--- config.mk ---
export PLATFORM = ihp-sg13g2
export DESIGN_NAME = reg_dump
export DESIGN_NICKNAME = d
export VERILOG_FILES = /design/src/rtl/reg_dump.sv
export SDC_FILE = /design/constraint.sdc
export NUM_CORES = 1
export LEC_CHECK = 0
export ABC_AREA = 0
export BUFFER_PORTS_ARGS = -buffer_cell sg13g2_buf_2
export CAP_MARGIN = 25
export CORE_UTILIZATION = 49
export CTS_CLUSTER_SIZE = 8
export DETAILED_ROUTE_END_ITERATION = 6
export PLACE_DENSITY_LB_ADDON = 0.15
export SLEW_MARGIN = 15
export SYNTH_ARGS = -nofsm -noshare
export SYNTH_HDL_FRONTEND = slang
export SYNTH_SLANG_ARGS = --single-unit
--- constraint.sdc ---
create_clock -name clk -period 1.1 [get_ports clk]
set_clock_uncertainty 0.2 [all_clocks]
set_input_delay 0.165 -clock clk [delete_from_list [all_inputs] [get_ports clk]]
set_output_delay 0.165 -clock clk [all_outputs]
set_load 0.05 [all_outputs]
--- src/rtl/reg_dump.sv ---
// ---------------------------------------------------------------------------
// reg_dump
//   Walks a register file from index 0 to NREGS-1 and streams every register
//   out as bytes (most-significant byte first) over a valid/ready interface.
//   For each register the FSM spends one cycle presenting the index
//   (ADDR), one cycle latching the returned data (CAPTURE), and then one
//   cycle per byte while the consumer accepts (SEND).
//
// Parameters
//   N      register data width in bits (multiple of 8, 8..32)
//   NREGS  number of registers dumped (2..16)
//
// Ports
//   clk        single clock, all state on posedge
//   rst_n      asynchronous active-low reset
//   start      one-cycle dump request, honoured only in IDLE
//   readnum    register-file read index
//   rdata      register-file read data, valid one cycle after readnum moves
//   out_valid  out_data holds a byte
//   out_data   byte stream
//   out_ready  consumer accepts the byte when high together with out_valid
//   busy       dump in progress
//   done       one-cycle pulse after the last byte has transferred
//
// Build option
//   REG_DUMP_HEADER_EN  when defined, a HEADER state is inserted between IDLE
//                       and ADDR that emits 0xA5 followed by NREGS before the
//                       register bytes.
// ---------------------------------------------------------------------------
module reg_dump #(
    parameter int N     = 16,
    parameter int NREGS = 8
) (
    input  logic                     clk,
    input  logic                     rst_n,
    input  logic                     start,
    output logic [$clog2(NREGS)-1:0] readnum,
    input  logic [N-1:0]             rdata,
    output logic                     out_valid,
    output logic [7:0]               out_data,
    input  logic                     out_ready,
    output logic                     busy,
    output logic                     done
);

    localparam int IW    = $clog2(NREGS);
    localparam int BYTES = N / 8;

`ifdef REG_DUMP_HEADER_EN
    typedef enum logic [2:0] {
        S_IDLE, S_HEADER, S_ADDR, S_CAPTURE, S_SEND, S_DONE
    } state_t;
`else
    typedef enum logic [2:0] {
        S_IDLE, S_ADDR, S_CAPTURE, S_SEND, S_DONE
    } state_t;
`endif

    state_t         state_q,     state_d;
    logic [IW-1:0]  index_q,     index_d;
    logic [IW-1:0]  readnum_q,   readnum_d;
    logic [N-1:0]   holder_q,    holder_d;
    logic [3:0]     cnt_q,       cnt_d;
    logic           out_valid_q, out_valid_d;
    logic [7:0]     out_data_q,  out_data_d;
    logic           busy_q,      busy_d;
    logic           done_q,      done_d;
`ifdef REG_DUMP_HEADER_EN
    logic           hdr_second_q, hdr_second_d;
`endif

    logic xfer;
    assign xfer = out_valid_q & out_ready;

    always_comb begin
        state_d     = state_q;
        index_d     = index_q;
        readnum_d   = readnum_q;
        holder_d    = holder_q;
        cnt_d       = cnt_q;
        out_valid_d = out_valid_q;
        out_data_d  = out_data_q;
        busy_d      = busy_q;
        done_d      = 1'b0;
`ifdef REG_DUMP_HEADER_EN
        hdr_second_d = hdr_second_q;
`endif

        case (state_q)
            S_IDLE: begin
                if (start) begin
                    index_d   = '0;
                    readnum_d = '0;
                    busy_d    = 1'b1;
`ifdef REG_DUMP_HEADER_EN
                    state_d      = S_HEADER;
                    out_valid_d  = 1'b1;
                    out_data_d   = 8'hA5;
                    hdr_second_d = 1'b0;
`else
                    state_d   = S_ADDR;
`endif
                end
            end

`ifdef REG_DUMP_HEADER_EN
            S_HEADER: begin
                if (xfer) begin
                    if (!hdr_second_q) begin
                        out_data_d   = 8'(NREGS);
                        hdr_second_d = 1'b1;
                    end else begin
                        out_valid_d = 1'b0;
                        state_d     = S_ADDR;
                    end
                end
            end
`endif

            // readnum already holds the index; rdata answers next cycle.
            S_ADDR: begin
                state_d = S_CAPTURE;
            end

            S_CAPTURE: begin
                holder_d    = rdata;
                cnt_d       = 4'(BYTES);
                out_valid_d = 1'b1;
                out_data_d  = rdata[N-1 -: 8];
                state_d     = S_SEND;
            end

            S_SEND: begin
                if (xfer) begin
                    if (cnt_q > 4'd1) begin
                        // Shift so the next unsent byte sits at the top.
                        holder_d   = holder_q << 8;
                        out_data_d = holder_d[N-1 -: 8];
                        cnt_d      = cnt_q - 4'd1;
                    end else begin
                        out_valid_d = 1'b0;
                        if (index_q == IW'(NREGS - 1)) begin
                            state_d   = S_DONE;
                            readnum_d = '0;
                            done_d    = 1'b1;
                            busy_d    = 1'b0;
                        end else begin
                            index_d   = index_q + 1'b1;
                            readnum_d = index_q + 1'b1;
                            state_d   = S_ADDR;
                        end
                    end
                end
            end

            // done_q is high for this single cycle; start is not looked at.
            S_DONE: begin
                state_d = S_IDLE;
            end

            default: begin
                state_d = S_IDLE;
            end
        endcase
    end

    always_ff @(posedge clk or negedge rst_n) begin
        if (!rst_n) begin
            state_q     <= S_IDLE;
            index_q     <= '0;
            readnum_q   <= '0;
            holder_q    <= '0;
            cnt_q       <= '0;
            out_valid_q <= 1'b0;
            out_data_q  <= '0;
            busy_q      <= 1'b0;
            done_q      <= 1'b0;
`ifdef REG_DUMP_HEADER_EN
            hdr_second_q <= 1'b0;
`endif
        end else begin
            state_q     <= state_d;
            index_q     <= index_d;
            readnum_q   <= readnum_d;
            holder_q    <= holder_d;
            cnt_q       <= cnt_d;
            out_valid_q <= out_valid_d;
            out_data_q  <= out_data_d;
            busy_q      <= busy_d;
            done_q      <= done_d;
`ifdef REG_DUMP_HEADER_EN
            hdr_second_q <= hdr_second_d;
`endif
        end
    end

    assign readnum   = readnum_q;
    assign out_valid = out_valid_q;
    assign out_data  = out_data_q;
    assign busy      = busy_q;
    assign done      = done_q;

endmodule

==> impl_metrics.ini, run 1 <==
[setup_path]
arrival_ps = 990
path_class = reg2reg
critPathLaunchType = register
critPathMaxFanout = 7
cp.required_ps = 1000
endpoint_kind = register

[timing]
maxSlewHeadroom = 0.906
hold_viol = 1
setup_ws_ps = 6.35
finalCritPeriodShare = 0.994
finalSetupViolations = 0
max_freq_mhz = 914
drv_fanout = 0
period_minus_slack_ps = 1090
timing.final.max_slew_violations = 0
max_slew.worst_pin.slew_ps = 236
whs_ps = -33.3
rsz0062_at_grt = true

[place]
place.gp.congestion = 0.486
dp_hpwl_um = 4180
io_buffer_count = 33
dp_slack_ps = -24.5

[drt]
firstDrtPassIters = 4
ant_nets = 0
avgViaCountPerCell = 6.00
drtIter0Drc = 90
drc_errors = 0
wl_per_cell_um = 24.1
routed_wl_um = 6040
dr_total_vias = 1507

[cts]
cts_tree = done
htree_levels = 3
clk_path_buf_depth = 2
cts_root_buf = buf_4
clock_latency_ps = 220
numClockSinks = 32
holdBufCountCts = 17
clk_pin_slew_ps = 40
numCtsBuffers = 9

[grt]
overflow = 0
antenna_found_initial = 0
grt_pass1_wl_um = 9220
grt_max_degree = 9
grtUsageTotal = 0.0697
grt_pass1_vias = 1493

[die]
chipHeight_um = 111
die-area_sq_mm = 0.0122
coreArea_sq_mm = 0.00538
io_pins = 34
die_w_um = 111
initial_core_util = 0.520
floorplan.rows = 19
n_tap_cell = 0

[power_and_ir_drop]
powerDensity_mw_per_mm2 = 1110
p_total_mw = 4.33
p_leak_nw = 123
peakVddDrop_mv = 7.25

[synthesis]
synthTopCellsByArea = dfrbpq_1 (56%), nand3_1 (9.4%), a21o_1 (5.5%)
ys_types = 30
syn-cell-area_sq_mm = 0.00280
synth.avg_cell_area_sq_um = 18.2
synth_fp_nets = 174
yosysWarningCount = 1
yosysSeqAreaShare = 0.561
ys_ff_latch = 32
syn_inst = 154
yosys.area.top_type_share = 0.561
yosysTopAreaCell = dfrbpq_1

[worst_hold_path]
hold_class = in2reg

[flow_run]
maxCapViolations = 0

[layout]
layout.nets = 266
drive_gt1_frac = 0.283
fill_cells = 239
diodes = 0
area.growth.synth_to_final_pct = 40.0

[status]
status = finished, violations left
violations = hold timing
==> critical path: stages, from the launching register on <==
cell and delay (ps):
dfrbpq_2 200, or3_2 210, nand2_2 50, a21o_1 130, buf_8 90, a21o_1 100
==> synth_stat cells, drive strengths merged <==
master and n:
dfrbpq 32, nand3 29, a21o 12, a22oi 11, and2 11, buf 9
o21ai 9, nor2 7, nand2 6, inv 5, nor3 5, nand4 3
a21oi 2, and3 2, nand2b 2, nor4 2, or3 2, a221oi 1
nand3b 1, nor2b 1, xnor2 1, xor2 1
==> routing by layer <==
metal / wire [um] / track usage
Metal3: 2430 / 0.103
Metal4: 268 / 0
Metal2: 3340 / 0.187
Metal5: 0 / 0
==> what timing repair did <==
item / CTS / global route
gates resized for setup: 5 / 8
pin swaps: 3 / 6
setup endpoints to repair: 17 / 25
endpoints found under the hold margin: 21 / 1
setup buffers: 1 / 4
==> final timing paths <==
check                               from           to  slack (ps)  cells after the start
worst max register to register  cnt_q[2]  holder_q[5]           6                      5
worst min-delay path               start   state_q[0]         -30                      3
min in group asynchronous          rst_n     cnt_q[3]         320                      2
worst min register to register  cnt_q[3]     cnt_q[3]         100                      2
worst max-delay path            cnt_q[2]  holder_q[5]           6                      5
max in group asynchronous          rst_n         busy          70                      3
==> state kept, by name, summed over array words and instances (netlist names) <==
register	flops
readnum	3
holder_q	8
busy	1
index_q	3
cnt_q	4
done	1
state_q	3
out_valid	1
out_data	8
==> metrics by stage <==
| step | TNS [ps] | cell area [sq um] | hold WS, ps | instances | utilization |
|---|---|---|---|---|---|
| after detailed placement | -248 | 3350 | 78.9 | 213 | 0.623 |
| final | 0 | 3910 | -33.3 | 251 | 0.728 |
| after CTS | 0 | 3840 | -51.7 | 247 | 0.713 |
| after global placement | 0 | 3350 | 77.1 | 213 | 0.623 |
| after floorplan | -316 | 2800 | 62.0 | 154 | - |
| after global routing | -587 | 3910 | -50.8 | 251 | 0.728 |
==> cell usage in the layout (no fill, tap or decap), drive strengths merged <==
master,n
buf,89
dfrbpq,32
nand3,29
dlygate4sd3,17
a21o,12
a22oi,11
and2,11
o21ai,9
nor2,7
nand2,6
inv,5
nor3,5
nand4,3
nand2b,2
and3,2
a21oi,2
or3,2
nor4,2
nor2b,1
a221oi,1
xnor2,1
nand3b,1
xor2,1
==> report_power, final <==
part	total (mW)	switching (mW)	internal [mW]
clock	0.656	0.286	0.370
sequential	2.36	0.201	2.16
combinational	1.31	0.759	0.549
total	4.33	1.25	3.08
==> layout make-up <==
class | instances | area, sq um | share of cell area
sequential | 32 | 1580 | 0.403
multi-input combinational | 108 | 1110 | 0.284
timing repair buffer | 90 | 1020 | 0.260
clock buffer | 16 | 181 | 0.0464
inverter | 5 | 27.2 | 0.00695
==> logic make-up (layout without fill, tap and decap cells) <==
| logic type | Yosys count | count (layout) | synth area share |
|---|---|---|---|
| DFF | 32 | 32 | 0.561 |
| AOI/OAI and AO/OA | 35 | 35 | 0.138 |
| xor gates and xnor gates | 2 | 2 | 0.0104 |
| buffers and inverters | 14 | 111 | 0.0474 |
| and+or+nand+nor | 71 | 71 | 0.243 |
Power figures use the tool's default switching activity.
==> run 2: changes to the inputs <==
CORE_ASPECT_RATIO = 0.75   (was default)
==> run 2 against run 1 <==
The run still ends with hold timing unresolved. Cell count up 0.80%. First-iteration DRC count fell by 39%. Maximum frequency shrank 0.32%. Non-clock buffer count increased by 2. Total power up 0.52%. Worst setup slack worse by 3.5 ps. Routed wire length increased by 0.71%. Die area up 0.45%. Combinational power hardly changed. Sequential power about the same. Clock-buffer cell count did not move. Register-to-register slack barely moved. Largest cell class unchanged. Highest routed layer unchanged.
==> impl_metrics.ini, run 2 (synthesized netlist as in run 1, its figures left out) <==
[layout]
layout_common_cells = buf_2 (42), buf_1 (31), nand3_1 (29)
area.growth.synth_to_final_pct = 40.4
diodes = 0
layout.nets = 268
fin_util = 0.747
final_common_cell = buf_2
drive_gt1_frac = 0.300
fill_cells = 233

[setup_path]
crit_top_cell = a21o_1
arrival_ps = 1000
critPathMaxFanout = 8
endpoint_kind = register
critPathLaunchType = register
cp.required_ps = 1010
crit_buf_inv = 1
path_class = reg2reg
critPathTopFamily = simple AND/OR/NAND/NOR gates
cpPeakStageDelay_ps = 220
crit_path_cell_trace = or3_2 -> nand2_2 -> a21o_1 -> buf_8 -> a21o_1
slowest_stage = or3_2

[grt]
antenna_found_initial = 0
grtUsageTotal = 0.0739
grt_pass1_vias = 1578
grt_max_degree = 9
overflow = 0
grt_pass1_wl_um = 9730

[cts]
cts_root_buf = buf_4
clock_latency_ps = 220
htree_levels = 3
numCtsBuffers = 9
holdBufCountCts = 18
cts_tree = done
clk_pin_slew_ps = 40
numClockSinks = 32
clk_path_buf_depth = 2

[timing]
whs_ps = -54.7
timing.final.max_slew_violations = 0
max_slew.worst_pin.slew_ps = 170
drv_fanout = 0
finalCritPeriodShare = 0.997
hold_viol = 1
maxSlewHeadroom = 0.932
rsz0062_at_grt = true
fin_setup_tns_ps = 0
max_freq_mhz = 911
period_minus_slack_ps = 1100
setup_ws_ps = 2.88
finalSetupViolations = 0

[drt]
ant_nets = 0
wl_per_cell_um = 24.1
drc_errors = 0
firstDrtPassIters = 4
drtIter0Drc = 55
dr_total_vias = 1518
routed_wl_um = 6090
avgViaCountPerCell = 6.00

[worst_hold_path]
hold_class = in2reg

[place]
dp_slack_ps = -39.0
place.gp.congestion = 0.489
io_buffer_count = 33
dp_hpwl_um = 4460

[die]
n_tap_cell = 0
io_pins = 34
floorplan.rows = 16
initial_core_util = 0.532
chipHeight_um = 100
coreArea_sq_mm = 0.00525
die_w_um = 122
die-area_sq_mm = 0.0123

[power_and_ir_drop]
powerDensity_mw_per_mm2 = 1110
p_total_mw = 4.35
p_leak_nw = 114
peakVddDrop_mv = 15.6

[status]
violations = hold timing
status = finished, violations left

[flow_run]
maxCapViolations = 0
## run 2: cell types whose count changed in the layout (fill, tap and decap cells not counted), sizes merged
cell         delta
buf             +1
dlygate4sd3     +1
## run 2: worst paths after layout
check / start / cells after the start / slack, ps / to
max reg2reg: cnt_q[2] / 5 / 3 / holder_q[7]
max in group asynchronous: rst_n / 3 / 140 / index_q[2]
min: start / 3 / -50 / state_q[0]
max: cnt_q[2] / 5 / 3 / holder_q[7]
min in group asynchronous: rst_n / 2 / 350 / index_q[1]
min reg2reg: readnum[2] / 2 / 100 / readnum[2]
## run 2: timing repair
action	4_1_cts	5_1_grt
pin swaps	6	19
hold endpoints to repair	22	1
gates resized for setup	3	11
setup buffers	3	5
endpoints found under the setup margin	18	26
## run 2: where the power goes
group | internal [mW] | switching (mW) | total, mW
logic | 0.543 | 0.762 | 1.31
clock network | 0.370 | 0.294 | 0.664
registers | 2.16 | 0.220 | 2.38
total | 3.07 | 1.28 | 4.35
## run 2: per-stage QoR
stage | instance area [sq um] | instances
detailed placement | 3320 | 211
global route | 3930 | 253
CTS | 3840 | 248
global placement | 3320 | 211
floorplan | 2800 | 154
finish | 3930 | 253
## run 2: layout make-up
class,count,area (sq um),area share
sequential,32,1580,0.402
multi-input combinational,108,1130,0.288
timing repair buffer,92,1010,0.257
clock buffer,16,181,0.0462
inverter,5,27.2,0.00693
## run 2: worst reg2reg max path, delay by kind of cell (launching register included)
family | cells | stage delay [ps]
flops | 1 | 200
buf+inv | 1 | 90
compound gates | 2 | 220
simple gates | 2 | 270
## run 2: layer usage
metal	vias to the layer above	wire (um)	GRT usage
Metal1	778	-	-
Metal2	690	3170	0.183
Metal3	50	2680	0.118
Metal4	0	230	0.00356
Metal5	-	0	0
==> run 3: changes to the inputs <==
SETUP_SLACK_MARGIN = 0.4   (was default)
==> run 3 against run 2 <==
The run ends with hold timing, setup timing unresolved. Largest power group unchanged. Largest cell class unchanged. First-iteration DRC count grew 110%. Worst hold slack worse by 5.1 ps. Core utilization up 3.5 points.
==> impl_metrics.ini, run 3 (synthesized netlist as in run 1, its figures left out) <==
[status]
status = finished, violations left
violations = hold timing, setup timing

[grt]
grt_pass1_wl_um = 10000
antenna_found_initial = 0
overflow = 0
grt_pass1_vias = 1600
grtUsageTotal = 0.0759
grt_max_degree = 9

[layout]
seq_area_sq_mm = 0.00160
layout_common_cells = buf_1 (46), nand3_1 (29), buf_2 (27)
diodes = 0
fill_cells = 208
drive_gt1_frac = 0.375
fin_area_sq_mm = 0.00411
multiInputGateArea_sq_mm = 0.00114
final_common_cell = buf_1
area.growth.synth_to_final_pct = 47.0
layout.nets = 268

[die]
floorplan.rows = 16
initial_core_util = 0.532
n_tap_cell = 0
die-area_sq_mm = 0.0123
io_pins = 34
chipHeight_um = 100
die_w_um = 122
coreArea_sq_mm = 0.00525

[timing]
maxSlewHeadroom = 0.910
setup_ws_ps = -13.9
hold_viol = 19
max_slew.worst_pin.slew_ps = 227
rsz0062_at_grt = true
period_minus_slack_ps = 1110
max_freq_mhz = 898
timing.final.max_slew_violations = 0
whs_ps = -59.8
finalCritPeriodShare = 1.01
finalSetupViolations = 8
drv_fanout = 0

[cts]
numCtsBuffers = 9
numClockSinks = 32
cts_root_buf = buf_4
clk_pin_slew_ps = 40
cts_tree = done
htree_levels = 3
clock_latency_ps = 220
clk_path_buf_depth = 2

[drt]
routed_wl_um = 6490
dr_total_vias = 1552
ant_nets = 0
drtIter0Drc = 114
wl_metal3_um = 2840
metal2Wirelength_um = 3340
wl_per_cell_um = 25.6
drc_errors = 0
avgViaCountPerCell = 6.13
wl_metal4_um = 297
firstDrtPassIters = 4

[setup_path]
crit_top_cell = buf_8
endpoint_kind = register
critPathMaxFanout = 8
arrival_ps = 1020
path_class = reg2reg
cp.required_ps = 1010
cpPeakStageDelay_ps = 190
slowest_stage = dfrbpq_2
critPathLaunchType = register
crit_path_cell_trace = nand2b_2 -> buf_8 -> nor2_2 -> buf_8 -> and2_1 -> a21o_1

[place]
place_area_sq_mm = 0.00338
io_buffer_count = 33
dp_hpwl_um = 4420
dp_slack_ps = -89.0
place.gp.congestion = 0.480

[power_and_ir_drop]
peakVddDrop_mv = 8.73
powerDensity_mw_per_mm2 = 1190
p_total_mw = 4.89
p_leak_nw = 113

[flow_run]
maxCapViolations = 0

[worst_hold_path]
hold_class = in2reg
run 3: changes by cell type in the layout (fill, tap and decap cells not counted), sizes merged:
cell / previous run / this run
dlygate4sd3: 18 / 0
buf: 90 / 108
run 3: cell type report:
class / count / share of cell area
multi-input cells: 108 / 0.276
inverters: 5 / 0.00662
repair buffers: 92 / 0.284
clock buffers: 16 / 0.0441
flip-flops and latches: 32 / 0.389
run 3: where the power goes:
group	total, mW	internal, mW	switching (mW)
sequential	2.42	2.20	0.225
combinational	1.80	0.935	0.865
clock	0.667	0.370	0.296
run 3: stage by stage:
stage	TNS (ps)	hold slack, ps	cells	util
6_report	-46.7	-59.8	253	0.782
5_1_grt	-944	-76.7	253	0.782
4_1_cts	-119	-76.1	247	0.765
3_5_place_dp	-432	85.3	217	0.644
3_3_place_gp	-63.3	75.8	217	0.644
2_1_floorplan	-306	61.7	154	-
run 3: what timing repair did:
| action | 4_1_cts | 5_1_grt |
|---|---|---|
| setup buffers | 14 | 6 |
| pin swaps | 17 | 27 |
| gates resized for setup | 57 | 7 |
| setup endpoints to repair | 46 | 46 |
| hold endpoints to repair | 19 | 19 |
run 3: worst paths after layout:
| path | startpoint | endpoint | slack [ps] | cells past startpoint |
|---|---|---|---|---|
| worst min register to register | readnum[1] | readnum[1] | 110 | 2 |
| min in group asynchronous | rst_n | out_data[2] | -30 | 1 |
| max in group asynchronous | rst_n | cnt_q[3] | 420 | 2 |
| worst max register to register | state_q[2] | holder_q[4] | -10 | 6 |
| worst max-delay path | state_q[2] | holder_q[4] | -10 | 6 |
| worst min-delay path | start | state_q[0] | -60 | 3 |
run 3: per-layer routing:
| metal | up-vias | global-route usage | part of all wire |
|---|---|---|---|
| Metal5 | - | 0 | 0.00046 |
| Metal2 | 705 | 0.190 | 0.52 |
| Metal3 | 67 | 0.119 | 0.44 |
| Metal1 | 778 | - | - |
| Metal4 | 2 | 0.00317 | 0.046 |
run 3: worst max-delay path, delay by kind of cell, from the launching register on:
kind	cells	cell delay [ps]
flops	1	190
compound gates	1	70
buf+inv	2	210
simple gates	3	320
